**src/rtl/vga_pkg.sv**
```systemverilog
// Shared raster-timing definitions: phase encoding, default 640x480@60
// timing and the counter-to-phase decode used on both axes.
package vga_pkg;

  // Position of a counter within one axis of the raster.
  typedef enum logic [1:0] {
    ACTIVE = 2'd0,
    FP     = 2'd1,
    SYNC   = 2'd2,
    BP     = 2'd3
  } phase_t;

  // Current phase of both axes, decoded from the live counters.
  typedef struct packed {
    phase_t h;
    phase_t v;
  } phase_pair_t;

  // Default 640x480@60 timing (25.175 MHz nominal pixel rate).
  localparam int unsigned H_DISP_DEF  = 640;
  localparam int unsigned H_FP_DEF    = 16;
  localparam int unsigned H_PULSE_DEF = 96;
  localparam int unsigned H_BP_DEF    = 48;
  localparam int unsigned V_DISP_DEF  = 480;
  localparam int unsigned V_FP_DEF    = 10;
  localparam int unsigned V_PULSE_DEF = 2;
  localparam int unsigned V_BP_DEF    = 33;

  // Bands are checked in raster order, so a zero-width porch never matches.
  function automatic phase_t phase_of(input int unsigned cnt,
                                      input int unsigned disp,
                                      input int unsigned fp,
                                      input int unsigned pulse);
    phase_t ph;
    if (cnt < disp)                   ph = ACTIVE;
    else if (cnt < disp + fp)         ph = FP;
    else if (cnt < disp + fp + pulse) ph = SYNC;
    else                              ph = BP;
    return ph;
  endfunction

endpackage

```
**src/rtl/vga_timing_gen_axis_counter.sv**
```systemverilog
// One raster axis: a modulo-(limit+1) up-counter with a wrap pulse that is
// high on the enabled cycle where the count rolls back to zero.
module vga_axis_counter #(
  parameter int unsigned W = 10
) (
  input  logic         clk,
  input  logic         nrst,
  input  logic         en,
  input  logic [W-1:0] limit,
  output logic [W-1:0] count,
  output logic         wrap
);

  assign wrap = en && (count == limit);

  // Advance on enable, rolling over from limit back to zero.
  always_ff @(posedge clk or negedge nrst) begin
    if (!nrst) begin
      count <= '0;
    end else if (en) begin
      count <= wrap ? '0 : count + W'(1);
    end
  end

endmodule

```
**src/rtl/vga_timing_gen.sv**
```systemverilog
// Raster timing generator: horizontal/vertical counters advanced by the
// pixel-clock enable, decoded into sync, blank, coordinates and strobes.
// Every output is registered one clk after the counter value it reflects.
module vga_timing_gen
  import vga_pkg::*;
#(
  parameter int unsigned HDISP  = H_DISP_DEF,
  parameter int unsigned HFP    = H_FP_DEF,
  parameter int unsigned HPULSE = H_PULSE_DEF,
  parameter int unsigned HBP    = H_BP_DEF,
  parameter int unsigned VDISP  = V_DISP_DEF,
  parameter int unsigned VFP    = V_FP_DEF,
  parameter int unsigned VPULSE = V_PULSE_DEF,
  parameter int unsigned VBP    = V_BP_DEF,
  parameter bit          HS_POL = 1'b0,
  parameter bit          VS_POL = 1'b0,
  localparam int unsigned HTOTAL = HDISP + HFP + HPULSE + HBP,
  localparam int unsigned VTOTAL = VDISP + VFP + VPULSE + VBP,
  localparam int unsigned HCNT_W = (HTOTAL > 1) ? $clog2(HTOTAL) : 1,
  localparam int unsigned VCNT_W = (VTOTAL > 1) ? $clog2(VTOTAL) : 1
) (
  input  logic              clk,
  input  logic              nrst,
  input  logic              pix_en,
  output logic              vga_hs,
  output logic              vga_vs,
  output logic              vga_blank,
  output logic [HCNT_W-1:0] pix_x,
  output logic [VCNT_W-1:0] pix_y,
  output logic              line_start,
  output logic              frame_start
);

  // A zero-width sync pulse would leave the monitor with no sync at all.
  if (HPULSE < 1) begin : g_hpulse_check
    $error("vga_timing_gen: HPULSE must be at least 1");
  end
  if (VPULSE < 1) begin : g_vpulse_check
    $error("vga_timing_gen: VPULSE must be at least 1");
  end

  localparam logic [HCNT_W-1:0] H_LIMIT = HCNT_W'(HTOTAL - 1);
  localparam logic [VCNT_W-1:0] V_LIMIT = VCNT_W'(VTOTAL - 1);

  logic [HCNT_W-1:0] hcnt;
  logic [VCNT_W-1:0] vcnt;
  logic              h_wrap;
  logic              v_wrap_unused;
  phase_pair_t       phase_now;

  vga_axis_counter #(.W(HCNT_W)) u_hcnt (
    .clk   (clk),
    .nrst  (nrst),
    .en    (pix_en),
    .limit (H_LIMIT),
    .count (hcnt),
    .wrap  (h_wrap)
  );

  // The line counter steps once per horizontal wrap.
  vga_axis_counter #(.W(VCNT_W)) u_vcnt (
    .clk   (clk),
    .nrst  (nrst),
    .en    (h_wrap),
    .limit (V_LIMIT),
    .count (vcnt),
    .wrap  (v_wrap_unused)
  );

  // Decode both live counters into their timing phase.
  always_comb begin
    phase_now   = '{h: ACTIVE, v: ACTIVE};
    phase_now.h = phase_of(32'(hcnt), HDISP, HFP, HPULSE);
    phase_now.v = phase_of(32'(vcnt), VDISP, VFP, VPULSE);
  end

  // Register the decoded position; outputs hold while disabled, strobes drop.
  always_ff @(posedge clk or negedge nrst) begin
    if (!nrst) begin
      vga_hs      <= !HS_POL;
      vga_vs      <= !VS_POL;
      vga_blank   <= 1'b1;
      pix_x       <= '0;
      pix_y       <= '0;
      line_start  <= 1'b0;
      frame_start <= 1'b0;
    end else if (pix_en) begin
      vga_hs      <= (phase_now.h == SYNC) ? HS_POL : !HS_POL;
      vga_vs      <= (phase_now.v == SYNC) ? VS_POL : !VS_POL;
      vga_blank   <= !((phase_now.h == ACTIVE) && (phase_now.v == ACTIVE));
      pix_x       <= hcnt;
      pix_y       <= vcnt;
      line_start  <= (hcnt == '0);
      frame_start <= (hcnt == '0) && (vcnt == '0);
    end else begin
      line_start  <= 1'b0;
      frame_start <= 1'b0;
    end
  end

endmodule
```
**config.mk**
```make
export PLATFORM = asap7
export DESIGN_NAME = vga_timing_gen
export DESIGN_NICKNAME = d
export VERILOG_FILES = /design/src/rtl/vga_pkg.sv /design/src/rtl/vga_timing_gen_axis_counter.sv /design/src/rtl/vga_timing_gen.sv
export SDC_FILE = /design/constraint.sdc
export NUM_CORES = 1
export LEC_CHECK = 0
export ABC_AREA = 0
export BUFFER_PORTS_ARGS = -buffer_cell BUFx2_ASAP7_75t_R
export CAP_MARGIN = 15
export CORE_MARGIN = 2.5
export CORE_UTILIZATION = 55
export CORNER = TC
export CTS_CLUSTER_DIAMETER = 25
export DETAILED_ROUTE_END_ITERATION = 7
export HOLD_SLACK_MARGIN = 10.0
export PLACE_DENSITY = 0.77
export SYNTH_ARGS = -nofsm -noshare
export SYNTH_HDL_FRONTEND = slang
export SYNTH_SLANG_ARGS = --single-unit
```
**constraint.sdc**
```tcl
# times in ps, capacitances in fF
create_clock -name clk -period 370 [get_ports clk]
set_input_delay 18.5 -clock clk [delete_from_list [all_inputs] [get_ports clk]]
set_output_delay 18.5 -clock clk [all_outputs]
set_load 2 [all_outputs]
```
# After elaboration in Yosys (flattened, before gate mapping)
# Cells that the tools add are included.
# word_totals
ff_bits	45
in_bits	3
wordCells	42
# op_classes
add_sub_neg	2
n_lt_le_gt_ge	6
eq_ne	4
muxes	12
reduce_logical	9
# ops
operator	n
< comparator 10 bit, second input constant	3
< comparator 10 x 9 -> 1 bit, second input constant	3
adder 10 x 1 -> 10 bit, second input constant	2
equality test 10 bit, second input constant	2
logical NOT 10 bit	2
2-to-1 mux 10 bit	2
2-to-1 mux 2 bit	4
2-to-1 mux 1 bit	6
equality test 2 bit, second input constant	2
logical AND 1 bit	4
logical NOT 2 bit	2
logical NOT 1 bit	1

# Longest topological paths before layout
# Gate-level depths: netlist of the first run.
# depth
depth_word	7
depth_mapped	6

# By module
# Synthesis of the first run repeated with hierarchy kept, for this count alone.
# unflattened
cells_unflattened	256
area_unflattened_um2	36.100
# modules_own_cells
mod	n_inst	cells_per_inst	area_per_inst_um2	seq_area_each_um2
vga_axis_counter	2	69	9.725	3.791
vga_timing_gen	1	118	16.650	9.477

# Least setup slack after synthesis of the first run
# OpenSTA, ideal clock, no wires.
# synth_path
path_kind	register to register
start	register u_hcnt.count[1]
end	register u_vcnt.count[3]
arrival_time_ps	260.8
required_ps	341.6
path_slack_ps	80.8
path_stages_with_launch	6
n_path_buf	1
synth_period_minus_slack_ps	289.2
cell_sequence	DFFASRHQNx1 > OR2x2 > OR5x1 > BUFx6f > OR5x1 > AOI22x1
# synth_between
elab_chain_len	4
# synth_lines
element	line_no	source
from (decl)	vga_timing_gen_axis_counter.sv:10	output logic [W-1:0] count,
from (signal assigned)	vga_timing_gen_axis_counter.sv:21	count <= wrap ? '0 : count + W'(1);
equality test 10 bit *	vga_timing_gen_axis_counter.sv:14	assign wrap = en && (count == limit);
logical AND 1 bit *	vga_timing_gen_axis_counter.sv:14	
logical AND 1 bit	vga_timing_gen_axis_counter.sv:14	
2-to-1 mux 10 bit	vga_timing_gen_axis_counter.sv:21	
to (signal assigned)	vga_timing_gen_axis_counter.sv:21	
to (decl)	vga_timing_gen_axis_counter.sv:10	
# Mark *: on every way between the ends. The rest lies on a longest branch, timed or not.
# A chain may end at the register's enable or synchronous reset.

# Worst setup path after layout of the first run
# layout_path
start	register u_hcnt.count[1]
end	register u_vcnt.count[7]
# Same word-level chain as after synthesis.

==> flow_results.org, run 1 <==
** Clock tree
- TritonCTS built the clock tree.
- No sink is reached through more buffers than the 2 on the longest clock path.
- At the later pin of the worst-skew pair, clock insertion delay measures 55 ps.
- The root buffer cell chosen for the clock tree is BUFx2.
- Clock-pin slew was measured on the worst setup and hold paths at 41 ps.
- For this design, the sink count on the clock tree is 45.
- The H-tree was split into 2 levels.
- Number of buffers created by CTS :: 5
- Number of cells upsized or downsized after cts :: 0

** Critical path
- The worst setup path is of the reg2reg kind.
- Endpoint class of the critical path :: register
- Crit path required time :: 409 ps
- STA classifies the critical path startpoint as a register.
- Together, buffers and inverters on the worst path number 0.
- The largest individual stage delay along the critical path comes from the cell OR5x1.
- Most repeated library cell on the critical path :: OR5x1
- In this design, the largest share of critical-path delay is due to simple AND/OR/NAND/NOR gates.
- The largest single stage delay on the critical path is 89 ps.
- Arrival time at the worst endpoint :: 369 ps
- Of all nets on the critical path, the largest fanout is 14.
- Critical path, cell by cell :: OR2x2 > OR5x1 > OR5x1 > XOR2x2

** Route
- Total wirelength of the detailed-routed design :: 593 um
- DRT Pass-1 Iters :: 3
- DRC violations left :: 0
- Average wire per standard cell :: 1.67 um
- Using the TritonRoute via totals, the vias-per-cell ratio works out to 6.24.
- Once detail routing completed, the nets flagged for antenna violations numbered 0.
- Routed vias :: 2,221
- Number of DRC violations after detailed-routing iteration 0 :: 21

** STA
- Fin. max-slew vios :: 0
- Highest attainable clock frequency :: 3040 MHz
- Setup violations remaining at the end of the flow were counted as 0.
- Clock skew on the completed layout was measured at 5.61 ps.
- At the pin with the least slew margin, the transition time is 120 ps.
- For the finished layout, the period the worst path requires is 329 ps.
- Headroom to the max-slew limit came out at 0.624.
- Summed over all failing endpoints, the final setup total negative slack is 0 ps.
- Period utilisation layout :: 0.890
- The hold violation total from the final report came to 0.
- Setup repair after global routing left no endpoint under its margin.

** Layout
- Area delta synth->final :: 18.3%
- The layout has 303 filler cells.
- Register cell area after layout :: 17.1 um2
- Ratio of cells with drive above 1 in the final layout :: 0.308
- Multi-input logic area :: 13.1 um2
- Non-filler cells in the finished layout :: 356
- Final layout net count :: 305
- Antenna cell count :: 0

** Place
- Final weighted congestion of routability-driven global placement :: 0.510
- Port Buffer Count :: 27
- HPWL reported at the end of detailed placement :: 434 um
- Once placement completed, the tool counted placed cells totaling 343.

** Outcome
- Result of the run :: finished, final reports clean

** Yosys
- For this run, the leading register cell type out of synthesis is DFFASRHQNx1.
- Post-Synthesis Cell Area :: 33.1 um2
- Number of storage elements in the synthesis netlist :: 45
- Among all cell types in the netlist, the one instantiated most often is DFFASRHQNx1.
- Dividing the synthesized area by the synthesized cell count gives 0.147 um2.
- Biggest area consumer among synthesized cells :: DFFASRHQNx1
- By area the synthesized netlist is led by DFFASRHQNx1 52%, OA21x2 8.0%, NAND2x1 6.3%.
- Fraction of post-synthesis cell area in the top cell type by area :: 0.516
- Of the synthesized area, sequential elements account for 0.516.
- Total number of yosys warnings :: 1
- Top cells by instance count after synthesis :: 45 x DFFASRHQNx1, 39 x INVx1, 26 x OA21x2
- Fraction of registers with async set or reset after synthesis :: 1.00
- The number of different library cells used by synthesis comes to 25.
- Synthesis produced 225 cells.

** Floorplan
- The initial utilization of the core area, before any placement, comes to 0.592.
- Width of the die :: 12.8 um
- IO Pins :: 28
- After floorplanning, the core was divided into 27 placement rows.
- The die covers 163 um2.
- In this run the vertical extent of the chip is 12.8 um.
- The core region is 55.9 um2.

** Power
- Max IR drop VDD :: 3.67 mV
- Post-route total power :: 386 uW
- Static leakage :: 0.0260 uW
- In this run the power density over the cells is 9870 mW/mm2.

** Hold path
- The worst hold path belongs to the class in2reg.

** Global route
- Summed over all layers, the global routing overflow is 0.
- The first global-routing pass estimated 957 um of wire.
- Overall routing resource usage :: 0.0449
- Entering global routing, the biggest net connects 48 pins.
- Number of global-route vias before repair :: 1,940

** Run
- Number of maximum-capacitance violations :: 0
worst reg2reg max path, stage by stage, from the launching register on:
cell	delay [ps]
DFFASRHQNx1	86
OR2x2	40
OR5x1	89
OR5x1	63
XOR2x2	35
power breakdown:
| part | switching, uW | internal [uW] |
|---|---|---|
| clock network | 44.7 | 26.3 |
| registers | 25.7 | 158 |
| logic | 68.2 | 63.4 |
repair_timing:
action                                  in CTS  in global routing
hold endpoints to repair                    31                  0
endpoints found under the setup margin       0                  0
hold buffers                                 6                  0
setup buffers                                0                  0
sequential cells by signal, summed over array words and instances (netlist names):
name	cells
vga_blank	1
frame_start	1
vga_vs	1
line_start	1
u_hcnt.count	10
vga_hs	1
pix_x	10
pix_y	10
u_vcnt.count	10
cells in the final DEF, fill, tap and decap left out, drive strengths merged:
| master | instances |
|---|---|
| XNOR2 | 4 |
| AND4 | 5 |
| AND3 | 5 |
| OR4 | 10 |
| OR3 | 4 |
| AND2 | 3 |
| DFFASRHQN | 45 |
| OR5 | 5 |
| OA21 | 26 |
| BUF | 46 |
| INV | 40 |
| OR2 | 4 |
| NOR2 | 8 |
| XOR2 | 5 |
| AOI22 | 1 |
| OAI21 | 3 |
| AO31 | 1 |
| TIEHI | 45 |
| NAND2 | 24 |
| OA211 | 3 |
| AO21 | 6 |
| AND5 | 6 |
| AO221 | 1 |
| AOI21 | 2 |
worst paths after layout:
| check | slack (ps) | endpoint | cells after the start | start |
|---|---|---|---|---|
| setup / recovery | 41 | u_vcnt.count[7] | 4 | u_hcnt.count[1] |
| hold / removal | 19 | vga_vs | 5 | pix_en |
| setup reg to reg | 41 | u_vcnt.count[7] | 4 | u_hcnt.count[1] |
| hold reg to reg | 57 | vga_blank | 1 | vga_blank |
| max in group asynchronous | 289 | u_hcnt.count[8] | 5 | nrst |
| min in group asynchronous | 20 | vga_vs | 5 | nrst |
through the flow:
| step | util | instance area [um2] | setup WS [ps] | hold WS [ps] |
|---|---|---|---|---|
| after floorplan | - | 35.0 | 80.8 | -8.17 |
| after global placement | 0.680 | 38.0 | 58.2 | 45.6 |
| after detailed placement | 0.680 | 38.0 | 54.6 | 46.0 |
| after CTS | 0.700 | 39.1 | 45.7 | 18.3 |
| after global routing | 0.700 | 39.1 | 39.9 | 17.7 |
| final | 0.700 | 39.1 | 40.6 | 19.5 |
layer usage:
layer / up-vias / track usage / routed length, um
M1: 850 / - / -
M2: 1224 / 0.103 / 228
M3: 128 / 0.0874 / 292
M4: 19 / 0.0174 / 59
M5: 0 / 0.0108 / 13
M6: 0 / 0 / 0
M7: - / 0 / 0
final cells by class:
cell class	count	area share
flip-flops and latches	45	0.436
multi-input cells	126	0.335
repair buffers	40	0.0786
tie cells	45	0.0503
inverters	39	0.0436
well taps	54	0.0403
clock buffers	6	0.0145
clock inverters	1	0.00186
logic make-up after synthesis:
kind of cell    share of synthesized area
compound gates                      0.140
simple gates                        0.212
buf+inv                            0.0869
other cells                       0.00132
xor+xnor                           0.0437
flops                               0.516
Note: power is estimated with default switching activity, not from simulation.
==> inputs of run 2 (changes only) <==
- CORE_MARGIN: 2.5 -> 1
- CORE_UTILIZATION: 55 -> 30
- GPL_ROUTABILITY_DRIVEN: not set -> 0
- PLACE_DENSITY: 0.77 -> 0.48
==> run 2 against run 1 <==
Against the previous run: first-iteration DRC count rose to 3.3 times the previous value; routed wire length rose by 0.84%; fmax rose by 0.75%; critical endpoint unchanged; clock skew up 0.22 ps; clock power up 7.0%; clock-buffer cell count unchanged.
==> flow_results.org, run 2 (synthesis results as in run 1) <==
** Floorplan
- Core area :: 107 um2
- IO Pins :: 28
- The initialized floorplan defines 38 standard-cell rows.
- From bottom edge to top edge, the die measures 12.5 um.
- Width of the die :: 12.5 um
- The initial utilization of the core area, before any placement, comes to 0.309.
- Overall die area :: 156 um2

** Global route
- For this run the aggregate overflow at the end of global routing stands at 0.
- Overall routing resource usage :: 0.0496
- The first global-routing pass estimated 966 um of wire.
- The number of global-route vias before repair was 2,002.
- Entering global routing, the biggest net connects 48 pins.

** Clock tree
- Number of cells upsized or downsized after cts :: 0
- CTS clk-pin slew, worst paths :: 41 ps
- H-tree levels :: 2
- The clock reaches the later pin of the worst-skew pair after 58 ps.
- Clock tree synthesis found a total of 45 sinks.
- CTS Buffer Depth :: 2
- CTS tree :: done
- The number of clock buffers added by TritonCTS is 5.
- CTS Root Cell :: BUFx2

** Layout
- The final layout contains 300 nets.
- Compared with the post-synthesis result, the final layout area differs by 19.3%.
- Count of fill cells added during filler insertion :: 570
- Ratio of cells with drive above 1 in the final layout :: 0.299
- Antenna cell count :: 0
- Commonest cells after routing, fill and taps aside :: 45 x DFFASRHQNx1, 45 x TIEHIx1, 39 x INVx1, 34 x BUFx2, 26 x OA21x2
- Once layout is complete, the utilization of the core stands at 0.369.

** STA
- Worst-Margin Slew :: 209 ps
- In the final timing run, aggregate negative setup slack is 0 ps.
- The final number of max-transition violations is 0.
- Across all setup checks in the final design, the least slack found is 43.1 ps.
- Count of endpoints failing setup in the final report :: 0
- The hold violation total from the final report came to 0.
- Setup repair after global routing left no endpoint under its margin.
- Final clock skew :: 5.83 ps
- Minimum hold slack :: 13.5 ps
- Slew headroom :: 0.347
- Final critical path time including I/O delays and setup :: 327 ps
- Static timing analysis puts the maximum clock frequency at 3060 MHz.
- Dividing the final minimum period by the clock period gives 0.884.

** Route
- Total wirelength of the detailed-routed design :: 598 um
- The detailed router finished its first iteration with 70 violations.
- The pre-antenna-repair detailed-routing pass consisted of 3 iterations.
- The routed design uses 271 um of M3 wire.
- In the routed design, unresolved DRC markers number 0.
- Wire length on M2 :: 269 um
- Vias per Instance :: 5.99
- The highest metal layer carrying signal wires in the routed design is M5.
- Average wire per standard cell :: 1.60 um
- Once detail routing completed, the nets flagged for antenna violations numbered 0.
- M4 wire len :: 33 um
- Routed vias :: 2,240

** Place
- Post-Place Setup Slack :: 53.2 ps
- Port Buffer Count :: 27
- HPWL reported at the end of detailed placement :: 408 um

** Critical path
- In this design, the stage delay of the slowest critical-path cell is 88 ps.
- Counting cells, the worst reg-to-reg path comes to 4.
- Worst R2R End :: u_vcnt.count[7]
- Reg-to-reg slack, setup :: 43 ps
- Data on the critical path arrives at its endpoint at 371 ps.
- Critical path origin :: u_hcnt.count[1]
- CP max stage cell :: OR5x1
- Largest fanout on the critical path :: 14
- Most repeated library cell on the critical path :: OR5x1
- STA puts the critical path data required time at 414 ps.
- In this run the critical register-to-register path is launched from u_hcnt.count[1].
- Crit Path Class :: reg2reg
- Element type at the critical path start :: register
- Endpoint class of the critical path :: register
- Walking the worst path, the cells encountered are OR2x2 > OR5x1 > OR5x1 > XOR2x2.

** Power
- PD cells :: 9910 mW/mm2
- In this run the static leakage power is 0.0258 uW.
- The worst-case IR drop observed on VDD is 3.34 mV.

** Hold path
- The path class of the tightest hold or removal check is in2async.

** Outcome
- Result of the run :: finished, final reports clean

** Run
- Across the run, the number of max-cap violations was 0.
run 2: changes by cell type in the layout (fill, tap and decap cells not counted):
cell,before,now
BUFx3,6,5
INVx3,1,2
BUFx2,38,34
run 2: area by class of cell:
class,count,area [um2],share of cell area
Clock buffer,6,0.569,0.0144
Clock inverter,2,0.146,0.00370
Inverter,39,1.71,0.0432
Multi-Input combinational cell,126,13.1,0.332
Sequential cell,45,17.1,0.432
Tap cell,76,2.22,0.0562
Tie cell,45,1.97,0.0499
Timing Repair Buffer,35,2.70,0.0684
run 2: repair_timing:
action,4_1_cts,5_1_grt
hold buffers,2,0
endpoints found under the hold margin,45,0
setup buffers,0,0
run 2: critical path: cells and delay by family (launching register included):
family / cells / cell delay [ps]
DFF: 1 / 87
and+or+nand+nor: 3 / 187
xor gates and xnor gates: 1 / 35
run 2: stage by stage:
stage	power (uW)	cell area [um2]	std cells
2_1_floorplan	292	35.0	269
3_3_place_gp	319	38.6	364
3_5_place_dp	320	38.6	364
4_1_cts	394	39.5	374
5_1_grt	407	39.5	374
6_report	391	39.5	374
run 2: layer usage:
layer | up-vias | track usage
M1 | 841 | -
M2 | 1294 | 0.120
M3 | 86 | 0.0891
M4 | 19 | 0.0170
M5 | 0 | 0.0189
M6 | 0 | 0
M7 | - | 0
run 2: worst max-delay path by stage:
stage | depth (start not counted) | to | slack [ps]
after detailed placement | 4 | u_vcnt.count[7] | 53
final | 4 | u_vcnt.count[7] | 43
after global routing | 4 | u_vcnt.count[7] | 40
after CTS | 4 | u_vcnt.count[7] | 47
after floorplan | 5 | u_vcnt.count[3] | 81
after global placement | 4 | u_vcnt.count[7] | 55
run 2: power by group:
part / switching (uW) / total (uW) / internal [uW] / leakage, uW
logic: 71.6 / 136 / 64.2 / 0.0168
registers: 21.5 / 179 / 158 / 0.00819
clock network: 48.6 / 76.0 / 27.4 / 0.000801
==> inputs of run 3 (changes only) <==
- clock period: 370 -> 385 ps (I/O delays scaled with it)
==> run 3 against run 2 <==
Against the previous run: sequential power grew 4%; worst setup slack gained 11 ps; cell area shrank 1.5%; final cell count shrank 1.3%; register-to-register slack gained 11 ps; total power shrank 7.8%; utilization shrank 0.55 points; critical endpoint unchanged.
==> flow_results.org, run 3 (synthesis results as in run 1) <==
** Outcome
- The run finished with clean final reports.

** Power
- PD cells :: 9280 mW/mm2
- Switching power summed over all nets :: 137 uW
- Of the total power, the clock network draws 0.187.
- Post-route total power :: 361 uW
- The internal power of the cells totals 224 uW.
- Static leakage :: 0.0248 uW
- The share of total power dissipated in combinational logic is 0.296.
- Of the total power, registers draw 0.517.
- IR analysis of the VDD net gives a maximum drop of 2.89 mV.
- Of the total power, the share spent switching nets is 0.380.

** Place
- Detailed placement finished with a half-perimeter wire length of 395 um.
- Port Buffer Count :: 27
- Instance count after placement with tap cells included :: 359

** Floorplan
- In this run the count of I/O pins placed on the die edge is 28.
- Overall die area :: 156 um2
- Width of the die :: 12.5 um
- Core area :: 107 um2
- From bottom edge to top edge, the die measures 12.5 um.
- The initial utilization of the core area, before any placement, comes to 0.309.
- Row count :: 38

** Route
- Average wire per standard cell :: 1.57 um
- Vias per Instance :: 5.80
- The count of nets left with antenna violations once routing finished came out at 0.
- DRC violations left :: 0
- WL M3 :: 268 um
- Number of DRC violations after detailed-routing iteration 0 :: 23
- The detailed router placed 2,141 vias in this run.
- After detailed routing, the total wire length is 580 um.
- The first TritonRoute pass finished after 4 iterations.
- The detailed router put a total of 255 um of wire on M2.
- Summed over all nets, wire length on M4 after detailed routing comes to 31 um.

** Layout
- 0 antenna diodes ended up in the layout.
- Of the cells placed in the final design, the portion with a size suffix greater than 1 is 0.287.
- Non-filler cells in the finished layout :: 369
- For this run, the share of the core covered by cells in the final layout is 0.364.
- Final layout net count :: 295
- In the layout the commonest cells are 45 x DFFASRHQNx1, 45 x TIEHIx1, 39 x INVx1, 34 x BUFx2, 26 x OA21x2.
- Compared with the post-synthesis result, the final layout area differs by 17.6%.

** Global route
- Pin count of the biggest net entering global routing :: 48
- For this run, the total global-route usage over all layers was measured as 0.0478.
- The number of global-route vias before repair came to 1,978.
- The first global-routing pass estimated 947 um of wire.
- After global routing the overflow that remains totals 0.

** STA
- RSZ-0062 raised after global routing :: false
- Worst-Margin Slew :: 209 ps
- Adding up every negative setup slack in the final design gives 0 ps.
- Final clock skew :: 6.81 ps
- On the final layout, the worst hold slack is 7.88 ps.
- Static timing analysis puts the maximum clock frequency at 3020 MHz.
- Setup violations remaining at the end of the flow were counted as 0.
- The hold violation total from the final report is 0.
- In the finished design, the share of the clock period the worst path needs comes to 0.859.
- Fin. max-slew vios :: 0
- The clock period could shrink to 331 ps.
- Slew headroom :: 0.346

** Hold path
- The worst hold path belongs to the class in2async.

** Clock tree
- Number of cells upsized or downsized after cts :: 0
- TritonCTS built the clock tree.
- CTS built an H-tree with a depth of 2.
- CTS Buffer Depth :: 2
- Setup bufs post-CTS :: 0
- For this design, the sink count on the clock tree is 45.
- After clock tree synthesis, the clock-pin slew on the worst setup and hold paths is 47 ps.
- CTS Root Cell :: BUFx2
- After clock tree synthesis, the flow added hold-fix buffers numbering 2.
- Number of buffers created by CTS :: 5
- For the worst-skew pair, the clock arrives at the later sink with an insertion delay of 59 ps.

** Run
- Number of maximum-capacitance violations :: 0

** Critical path
- The worst setup path is of the reg2reg kind.
- Largest fanout on the critical path :: 14
- Arrival time at the worst endpoint :: 376 ps
- Crit path required time :: 430 ps
- Endpoint class of the critical path :: register
- STA classifies the critical path startpoint as a register.
run 3: cell types whose count changed in the layout (fill, tap and decap cells not counted), sizes merged:
cell  before  now
INV       41   42
BUF       41   35
run 3: final cells by class:
type / instances / area, um2
Tap cell: 76 / 2.22
Multi-Input combinational cell: 126 / 13.1
Inverter: 39 / 1.71
Sequential cell: 45 / 17.1
Clock buffer: 5 / 0.365
Timing Repair Buffer: 30 / 2.20
Fill cell: 543 / 68.1
Clock inverter: 3 / 0.262
Tie cell: 45 / 1.97
run 3: routing by layer:
layer  vias to the layer above  track usage  share of wire
M7                           -            0              0
M6                           0            0              0
M5                           2       0.0203          0.041
M4                          21       0.0152          0.053
M3                          72       0.0887           0.46
M2                        1215        0.112           0.44
M1                         831            -              -
run 3: critical path: stages (launching register included):
cell and delay (ps):
DFFASRHQNx1 93, OR2x2 38, OR5x1 88, OR5x1 59, XOR2x2 35
run 3: per-stage QoR:
stage               cell area [um2]  worst slack [ps]
floorplan                      35.0              95.8
global placement               38.1              66.6
detailed placement             38.1              63.7
CTS                            38.9              56.2
global route                   38.9              46.6
finish                         38.9              54.3
run 3: power groups by stage:
stage / logic, uW / clock network, uW / registers [uW]
4_1_cts: 108 / 69.4 / 187
5_1_grt: 113 / 72.7 / 189
6_report: 107 / 67.5 / 186
3_5_place_dp: 107 / 0 / 192
3_3_place_gp: 107 / 0 / 191
2_1_floorplan: 108 / 0 / 172
run 3: worst paths after layout:
| path | startpoint | endpoint | slack, ps | cells after the start |
|---|---|---|---|---|
| setup / recovery | u_hcnt.count[0] | u_vcnt.count[7] | 54 | 4 |
| hold / removal | nrst | pix_x[9] | 8 | 2 |
| setup reg to reg | u_hcnt.count[0] | u_vcnt.count[7] | 54 | 4 |
| hold reg to reg | vga_blank | vga_blank | 57 | 1 |
| max in group asynchronous | nrst | vga_vs | 287 | 2 |
| min in group clk | pix_en | vga_vs | 14 | 4 |
